==> config.mk <==
export PLATFORM = asap7
export DESIGN_NAME = alu_sequencer
export DESIGN_NICKNAME = d
export VERILOG_FILES = /design/src/rtl/alu_sequencer.sv
export SDC_FILE = /design/constraint.sdc
export NUM_CORES = 1
export LEC_CHECK = 0
export ABC_CLOCK_PERIOD_IN_PS = 260
export BUFFER_PORTS_ARGS = -buffer_cell BUFx2_ASAP7_75t_R
export CELL_PAD_IN_SITES_DETAIL_PLACEMENT = 0
export CELL_PAD_IN_SITES_GLOBAL_PLACEMENT = 1
export CORE_ASPECT_RATIO = 1.1
export CORE_MARGIN = 2.5
export CORE_UTILIZATION = 42
export CORNER = TC
export DETAILED_ROUTE_END_ITERATION = 8
export PLACE_DENSITY_LB_ADDON = 0.1
export SLEW_MARGIN = 5
export SYNTH_ARGS = -nofsm -noshare
export SYNTH_HDL_FRONTEND = slang
export SYNTH_SLANG_ARGS = --single-unit
==> constraint.sdc <==
# times in ps, capacitances in fF
create_clock -name clk -period 260 [get_ports clk]
set_input_delay 26 -clock clk [delete_from_list [all_inputs] [get_ports clk]]
set_output_delay 26 -clock clk [all_outputs]
set_load 5 [all_outputs]
==> src/rtl/alu_sequencer.sv <==
// Multi-cycle fetch/decode/execute sequencer driving an external combinational ALU.
// Holds a 4x8 register file, the program counter and the carry flag.
module alu_sequencer #(
   parameter int PC_W          = 8,
   parameter int FETCH_TIMEOUT = 15
) (
   input  logic            clk,
   input  logic            reset,
   input  logic            start,
   output logic            busy,
   output logic            halted,
   output logic            error,
   output logic            instr_req,
   output logic [PC_W-1:0] instr_addr,
   input  logic [15:0]     instr_data,
   input  logic            instr_valid,
   output logic [7:0]      alu_a,
   output logic [7:0]      alu_b,
   output logic [2:0]      alu_sel,
   input  logic [7:0]      alu_out,
   input  logic            carry_out,
   output logic            carry_flag,
   output logic [PC_W-1:0] pc,
   input  logic [1:0]      dbg_sel,
   output logic [7:0]      dbg_data
);

   localparam int TO_W = $clog2(FETCH_TIMEOUT + 1);
   localparam logic [TO_W-1:0] TO_MAX = TO_W'(FETCH_TIMEOUT);

   localparam logic [1:0] C_ALU  = 2'b00;
   localparam logic [1:0] C_LDI  = 2'b01;
   localparam logic [1:0] C_JMP  = 2'b10;
   localparam logic [1:0] C_HALT = 2'b11;

   typedef enum logic [2:0] {
      S_IDLE,
      S_FETCH,
      S_DECODE,
      S_EXEC,
      S_WB,
      S_HALTED,
      S_ERROR
   } state_t;

   state_t           state, state_nxt;
   logic [15:0]      ir;
   logic [3:0][7:0]  rf;
   logic [7:0]       res;
   logic             res_c;
   logic [TO_W-1:0]  to_cnt;

   logic [1:0] op_class;
   logic [1:0] rd, rs1, rs2;

   assign op_class = ir[15:14];
   assign rd       = ir[10:9];
   assign rs1      = ir[8:7];
   assign rs2      = ir[6:5];

   // state register
   always_ff @(posedge clk or negedge reset) begin
      if (!reset) state <= S_IDLE;
      else        state <= state_nxt;
   end

   // next-state logic
   always_comb begin
      state_nxt = state;
      case (state)
         S_IDLE, S_HALTED, S_ERROR:
            if (start) state_nxt = S_FETCH;
         S_FETCH:
            if (instr_valid)           state_nxt = S_DECODE;
            else if (to_cnt == TO_MAX) state_nxt = S_ERROR;
         S_DECODE:
            case (op_class)
               C_ALU:   state_nxt = S_EXEC;
               C_HALT:  state_nxt = S_HALTED;
               default: state_nxt = S_FETCH;
            endcase
         S_EXEC:  state_nxt = S_WB;
         S_WB:    state_nxt = S_FETCH;
         default: state_nxt = S_IDLE;
      endcase
   end

   // status outputs decoded from state
   always_comb begin
      busy      = 1'b0;
      halted    = 1'b0;
      error     = 1'b0;
      instr_req = 1'b0;
      case (state)
         S_FETCH: begin
            busy      = 1'b1;
            instr_req = 1'b1;
         end
         S_DECODE, S_EXEC, S_WB: busy = 1'b1;
         S_HALTED: halted = 1'b1;
         S_ERROR:  error  = 1'b1;
         default: ;
      endcase
   end

   assign instr_addr = pc;
   assign dbg_data   = rf[dbg_sel];

   // fetch wait counter; any non-FETCH cycle rearms it
   always_ff @(posedge clk or negedge reset) begin
      if (!reset)                              to_cnt <= '0;
      else if (state == S_FETCH && !instr_valid) to_cnt <= to_cnt + 1'b1;
      else                                     to_cnt <= '0;
   end

   // datapath: operands are driven only while in EXEC, so they default to 0 each cycle
   always_ff @(posedge clk or negedge reset) begin
      if (!reset) begin
         pc         <= '0;
         ir         <= '0;
         rf         <= '0;
         res        <= '0;
         res_c      <= 1'b0;
         carry_flag <= 1'b0;
         alu_a      <= '0;
         alu_b      <= '0;
         alu_sel    <= '0;
      end else begin
         alu_a   <= '0;
         alu_b   <= '0;
         alu_sel <= '0;
         case (state)
            S_IDLE, S_HALTED, S_ERROR:
               if (start) pc <= '0;
            S_FETCH:
               if (instr_valid) begin
                  ir <= instr_data;
                  pc <= pc + 1'b1;
               end
            S_DECODE:
               case (op_class)
                  C_ALU: begin
                     alu_a   <= rf[rs1];
                     alu_b   <= rf[rs2];
                     alu_sel <= ir[13:11];
                  end
                  C_LDI:   rf[rd] <= ir[7:0];
                  C_JMP:   pc     <= ir[PC_W-1:0];
                  default: ;
               endcase
            S_EXEC: begin
               res   <= alu_out;
               res_c <= carry_out;
            end
            S_WB: begin
               rf[rd]     <= res;
               carry_flag <= res_c;
            end
            default: ;
         endcase
      end
   end

endmodule

==> impl_metrics.csv, run 1 <==
group,metric,value,unit
clocking,clockBufferDepth,2,
floorplan,fp-row-count,51,
pwr,power_leakage,73.2,nW
timing,tns,-124,ps
global_route,track_usage,6.47,%
timing,clock_skew,4.41,ps
synth,ys_types,31,
place,portBuffers,78,
cells_and_area,synthToLayoutAreaGrowth,30.4,%
route,wl_per_cell,1.99,um
pwr,p_sw,0.00110,W
route,post-route-drc-count,0,
timing,final_max_slew_viol_count,0,
synth,yosys-top-cells-area,"DFFASRHQNx1 (46%), OA211x2 (6.6%), NAND2x1 (5.8%)",
synth,synth-seq-cells,92,
cells_and_area,regArea,34.9,um2
status,status,"complete, but fails checks",
synth,synth_cells,558,
floorplan,core_area,175,um2
synth,netlist.area_leader.share,45.9,%
cells_and_area,n_fill_cell,974,
global_route,grt_pass1_vias,5498,
synth,seq_area_frac_synth,45.9,%
clocking,clock_latency,66,ps
pwr,powerDensity,26200,mW/mm2
timing,period_needed,272,ps
cells_and_area,multiInputGateArea,34.4,um2
worst_setup_path,critPathLaunchType,"flip-flop",
worst_setup_path,crit_fanout,6,
floorplan,die-area,341,um2
route,drt-total-wl,1.85,mm
clocking,cts_root_buf,"BUFx4",
timing,rsz0062_at_grt,"yes",
worst_setup_path,reg2reg_depth,8,
timing,setup_violations,14,
synth,yosysWarnings,1,
place,place_congestion,0.526,
timing,finalCritPeriodShare,105,%
synth,postSynthAreaPerCell,0.136,um2
route,vias,5944,
timing,worst_slew_pin_slew,126,ps
route,via_per_inst,6.38,
clocking,path_clk_slew,28,ps
timing,final_hold_viol_count,0,
timing,hold_ws,8.85,ps
cells_and_area,nNetsFinal,856,
cells_and_area,antenna_cells,0,
pwr,clkPwrFrac,9.2,%
worst_setup_path,cp.required,325,ps
global_route,grt-ovfl-total,0,
clocking,cts_tree,"built",
clocking,h-tree-depth,3,
timing,timing.fmax,3680,MHz
clocking,cts_buffers,9,
floorplan,ios,79,
global_route,grt_pass1_wl,2.86,mm
flow_run,maxCapViolCount,0,
worst_setup_path,crit_type,"reg -> reg",
status,violations,"setup timing",
floorplan,fp.dieH,19.1,um
synth,synth-async-reset-ratio,100,%
cells_and_area,finalInstanceArea,99.1,um2
synth,synth_top_area_cell,"DFFASRHQNx1",
synth,synth_top_flop_cell,"DFFASRHQNx1",
cells_and_area,mostFrequentLayoutCell,"BUFx2",
place,hpwl,1.34,mm
pwr,p_comb_share,61.7,%
cells_and_area,drive_above_1_share,40.4,%
floorplan,initial_core_util,43.3,%
worst_setup_path,critPathArrivalTime,337,ps
route,firstDrtPassIters,4,
clocking,cts.sinks,92,
pwr,seqPwrFrac,29.1,%
cells_and_area,layout_common_cells,"BUFx2 (122), DFFASRHQNx1 (92), TIEHIx1 (92), INVx1 (73), BUFx3 (70)",
synth,syn-cell-area,76.0,um2
pwr,p_int,0.00149,W
route,ant_nets,0,
global_route,grt_max_degree,34,
pwr,swShare,42.6,%
timing,maxSlewHeadroom,60.6,%
floorplan,die_x,17.8,um
place,dpl_cell_area,88.9,um2
min_path,worstHoldPathType,"in -> async",
route,drt_iter0_markers,131,
pwr,peakVddDrop,0.00581,V
cells_and_area,final_util,56.4,%
timing,layout_setup_ws,-11.9,ps
worst_setup_path,worstSetupEndpointType,"flip-flop",
## layer usage
metal	vias to the layer above	wire [um]	global-route usage, %
M1	2314	-	-
M2	3277	685	13.7
M3	307	953	13.7
M4	46	165	2.08
M5	0	49	1.90
M6	0	0	0
M7	-	0	0
## power groups by stage
stage / clock, W / combinational, W / sequential [W]
finish: 0.000239 / 0.00160 / 0.000756
CTS: 0.000242 / 0.00156 / 0.000758
detailed placement: 0 / 0.00135 / 0.000823
global placement: 0 / 0.00133 / 0.000820
global route: 0.000255 / 0.00168 / 0.000768
floorplan: 0 / 0.00112 / 0.000792
## area by class of cell
type                            instances  area share [%]
Sequential cell                        92            35.2
Multi-Input combinational cell        345            34.7
Timing Repair Buffer                  209            18.0
Tie cell                               92            4.06
Inverter                               76            3.43
Tap cell                              102            3.00
Clock buffer                           13            1.35
Clock inverter                          3           0.250
## Yosys cell counts (2+ instances only)
cell type and n:
OR2x2 3, BUFx3 6, NOR2x1 32, AND2x4 2, DFFASRHQNx1 92, BUFx2 35, NAND2x1 50, INVx1 74
AO21x1 49, AO32x1 7, AND2x2 15, OA21x2 21, AOI21x1 33, OAI21x1 2, OA211x2 43, BUFx6f 3
AO22x2 7, NAND2x2 3, AND4x1 12, OR3x1 15, AND3x1 44
## sequential cells by signal, indices dropped and copies added, names as in the netlist
register    count
res             8
carry_flag      1
alu_b           8
alu_sel         3
instr_addr      8
ir             16
res_c           1
state           3
rf             32
alu_a           8
to_cnt          4
## final timing paths
path / startpoint / end / slack [ps]
max in group asynchronous: reset / rf[24] / 194
worst min register to register: rf[31] / rf[31] / 58
min in group clk: alu_out[3] / res[3] / 10
worst min-delay path: reset / rf[30] / 9
worst max register to register: state[1] / state[0] / -12
worst max-delay path: state[1] / state[0] / -12
## per-stage QoR
stage / total power, W / worst slack, ps / std cells
2_1_floorplan: 0.00191 / 0.103 / 649
3_3_place_gp: 0.00215 / 0.441 / 820
3_5_place_dp: 0.00217 / -1.79 / 820
4_1_cts: 0.00256 / -14.1 / 921
5_1_grt: 0.00270 / -22.7 / 932
6_report: 0.00260 / -11.9 / 932
## cells by family (layout without fill, tap and decap cells)
kind of cell | Yosys count | count (layout) | synth area share (%)
buffers and inverters | 121 | 301 | 9.23
DFF | 92 | 92 | 45.9
AOI/OAI and AO/OA | 163 | 163 | 23.0
other | 1 | 92 | 0.0576
xor gates and xnor gates | 2 | 2 | 0.422
and+or+nand+nor | 179 | 180 | 21.4
## worst max-delay path: stages (launching register included)
cell         delay, ps
DFFASRHQNx1         65
BUFx3               29
BUFx6f              21
BUFx3               18
XNOR2x2             29
NAND2x1              8
AO32x1              46
OR3x1               34
AND2x2              21
## what timing repair did
| item | CTS | global route |
|---|---|---|
| setup buffers | 33 | 7 |
| endpoints found under the setup margin | 22 | 62 |
| gates cloned | 0 | 4 |
| resized for setup | 17 | 16 |
| hold buffers | 53 | 0 |
| pin swaps | 3 | 9 |
| endpoints found under the hold margin | 54 | 0 |
Note: power is estimated with default switching activity, not from simulation.
==> run 2, diff against run 1 <==
- ABC_CLOCK_PERIOD_IN_PS: 260 -> 315
- CORE_UTILIZATION: 42 -> 50
- clock period: 260 -> 315 ps (I/O delays scaled with it)
==> run 2 against run 1 <==
Net effect: the flow now finishes without violations; global-route usage up 0.19 points; sequential power fell by 12%; first-iteration DRC count up 26%; combinational power shrank 34%; setup slack improved by 23 ps; highest routed layer unchanged; flip-flop and latch count did not move; final cell count decreased by 7.6%; via count down 6.9%; worst hold slack improved by 1.8 ps; routed wire length decreased by 12%; sequential share of layout area rose by 2.5 points; largest power group unchanged; utilization grew 6.0 points.
==> impl_metrics.csv, run 2 (same netlist as run 1, synthesis figures left out) <==
group,metric,value,unit
worst_setup_path,crit_family,"simple AND/OR/NAND/NOR gates",
global_route,track_usage,6.66,%
cells_and_area,drive_above_1_share,34.4,%
cells_and_area,antenna_cells,0,
timing,timing.fmax,3290,MHz
worst_setup_path,critPathArrivalTime,353,ps
route,wl_m2,597,um
route,post-route-drc-count,0,
timing,setup_violations,0,
cells_and_area,nNetsFinal,793,
pwr,power_leakage,63.3,nW
floorplan,die_x,16.8,um
clocking,cts.sinks,92,
route,wl_per_cell,1.90,um
status,status,"completed",
place,place_congestion,0.525,
timing,clock_skew,4.27,ps
worst_setup_path,critPathLaunchType,"flip-flop",
timing,worst_slew_pin_slew,173,ps
worst_setup_path,crit_fanout,10,
place,portBuffers,78,
timing,final_hold_viol_count,0,
pwr,peakVddDrop,0.00521,V
route,vias,5533,
global_route,grt_pass1_vias,5162,
cells_and_area,mostFrequentLayoutCell,"BUFx2",
cells_and_area,n_fill_cell,818,
timing,maxSlewHeadroom,46.0,%
cells_and_area,multiInputGateArea,34.2,um2
global_route,grt_pass1_wl,2.62,mm
worst_setup_path,crit_slowest_cell,"DFFASRHQNx1",
floorplan,fp-row-count,47,
floorplan,die-area,300,um2
cells_and_area,regArea,34.9,um2
clocking,clockBufferDepth,2,
min_path,worstHoldPathType,"in -> async",
floorplan,ios,79,
clocking,cts_buffers,9,
worst_setup_path,crit_type,"reg -> reg",
clocking,h-tree-depth,3,
worst_setup_path,cp.required,364,ps
worst_setup_path,cpPeakStageDelay,63,ps
route,via_per_inst,6.43,
route,drt-total-wl,1.64,mm
route,firstDrtPassIters,4,
global_route,grt-ovfl-total,0,
timing,rsz0062_at_grt,"no",
floorplan,core_area,148,um2
place,hpwl,1.24,mm
flow_run,maxCapViolCount,0,
timing,period_needed,304,ps
clocking,cts_root_buf,"BUFx4",
timing,finalCritPeriodShare,96.4,%
timing,final_max_slew_viol_count,0,
floorplan,initial_core_util,51.3,%
worst_setup_path,worstSetupEndpointType,"flip-flop",
pwr,powerDensity,21200,mW/mm2
clocking,path_clk_slew,27,ps
global_route,grt_max_degree,76,
cells_and_area,largest-register,"rf",
cells_and_area,synthToLayoutAreaGrowth,21.6,%
route,dr_wl_m3,826,um
route,ant_nets,0,
worst_setup_path,crit_buf_inv,2,
clocking,clock_latency,66,ps
cells_and_area,finalInstanceArea,92.4,um2
cells_and_area,top_regs,"rf: 32 flops, ir: 16 flops",
worst_setup_path,worstPathCellList,"BUFx6f, BUFx3, AND2x4, OA211x2, OR3x1, NOR2x2, OA21x2",
timing,tns,0,ps
route,wl_m4,166,um
floorplan,fp.dieH,17.9,um
cells_and_area,layout_common_cells,"BUFx2 (130), DFFASRHQNx1 (92), TIEHIx1 (92), INVx1 (74), NAND2x1 (50)",
cells_and_area,largest_register_ffs,32,
place,dpl_cell_area,86.1,um2
route,drt_iter0_markers,165,
clocking,cts_tree,"built",
==> run 2: report_power, final <==
part,internal [W],leakage (nW),switching (W)
logic,0.000475,45.4,0.000590
clock network,0.000110,2.63,0.000119
registers,0.000515,15.2,0.000154
total,0.00110,63.3,0.000862
==> run 2: timing repair <==
item,in CTS,in global routing
resized for setup,1,3
hold buffers,51,2
setup endpoints to repair,2,2
endpoints found under the hold margin,42,3
setup buffers,2,0
==> run 2: per-layer routing <==
metal | track usage, % | up-vias | share of wire, %
M7 | 0 | - | 0
M6 | 0 | 0 | 0
M5 | 1.68 | 0 | 2.9
M4 | 2.78 | 50 | 10
M3 | 13.7 | 261 | 50
M2 | 14.2 | 3035 | 36
M1 | - | 2187 | -
==> run 2: worst paths after layout <==
check | cells past startpoint | from | endpoint | slack [ps]
max | 7 | state[2] | instr_addr[0] | 11
min | 4 | reset | rf[0] | 11
max reg2reg | 7 | state[2] | instr_addr[0] | 11
min reg2reg | 1 | carry_flag | carry_flag | 58
max in group asynchronous | 4 | reset | instr_addr[3] | 242
min in group clk | 4 | instr_valid | to_cnt[2] | 15
==> run 2: metrics by stage <==
| step | total power [W] | util [%] | worst slack [ps] | hold WS (ps) | cells |
|---|---|---|---|---|---|
| after floorplan | 0.00158 | - | 50.5 | 10.3 | 649 |
| final | 0.00196 | 62.4 | 11.4 | 10.7 | 861 |
| after global placement | 0.00171 | 58.2 | 14.3 | 36.4 | 790 |
| after detailed placement | 0.00172 | 58.2 | 7.06 | 36.8 | 790 |
| after global routing | 0.00204 | 62.4 | 3.20 | 11.6 | 861 |
| after CTS | 0.00197 | 62.2 | 0.0905 | 0.137 | 859 |
==> run 2: final cells by class <==
class / instances / area share, %
Timing Repair Buffer: 147 / 12.1
Tie cell: 92 / 4.36
Multi-Input combinational cell: 344 / 37.0
Clock inverter: 3 / 0.300
Inverter: 76 / 3.66
Clock buffer: 13 / 1.88
Sequential cell: 92 / 37.8
Tap cell: 94 / 2.97
==> run 2: worst reg2reg max path: stages (launching register included) <==
cell	delay, ps
DFFASRHQNx1	63
BUFx6f	26
BUFx3	24
AND2x4	19
OA211x2	35
OR3x1	57
NOR2x2	34
OA21x2	29
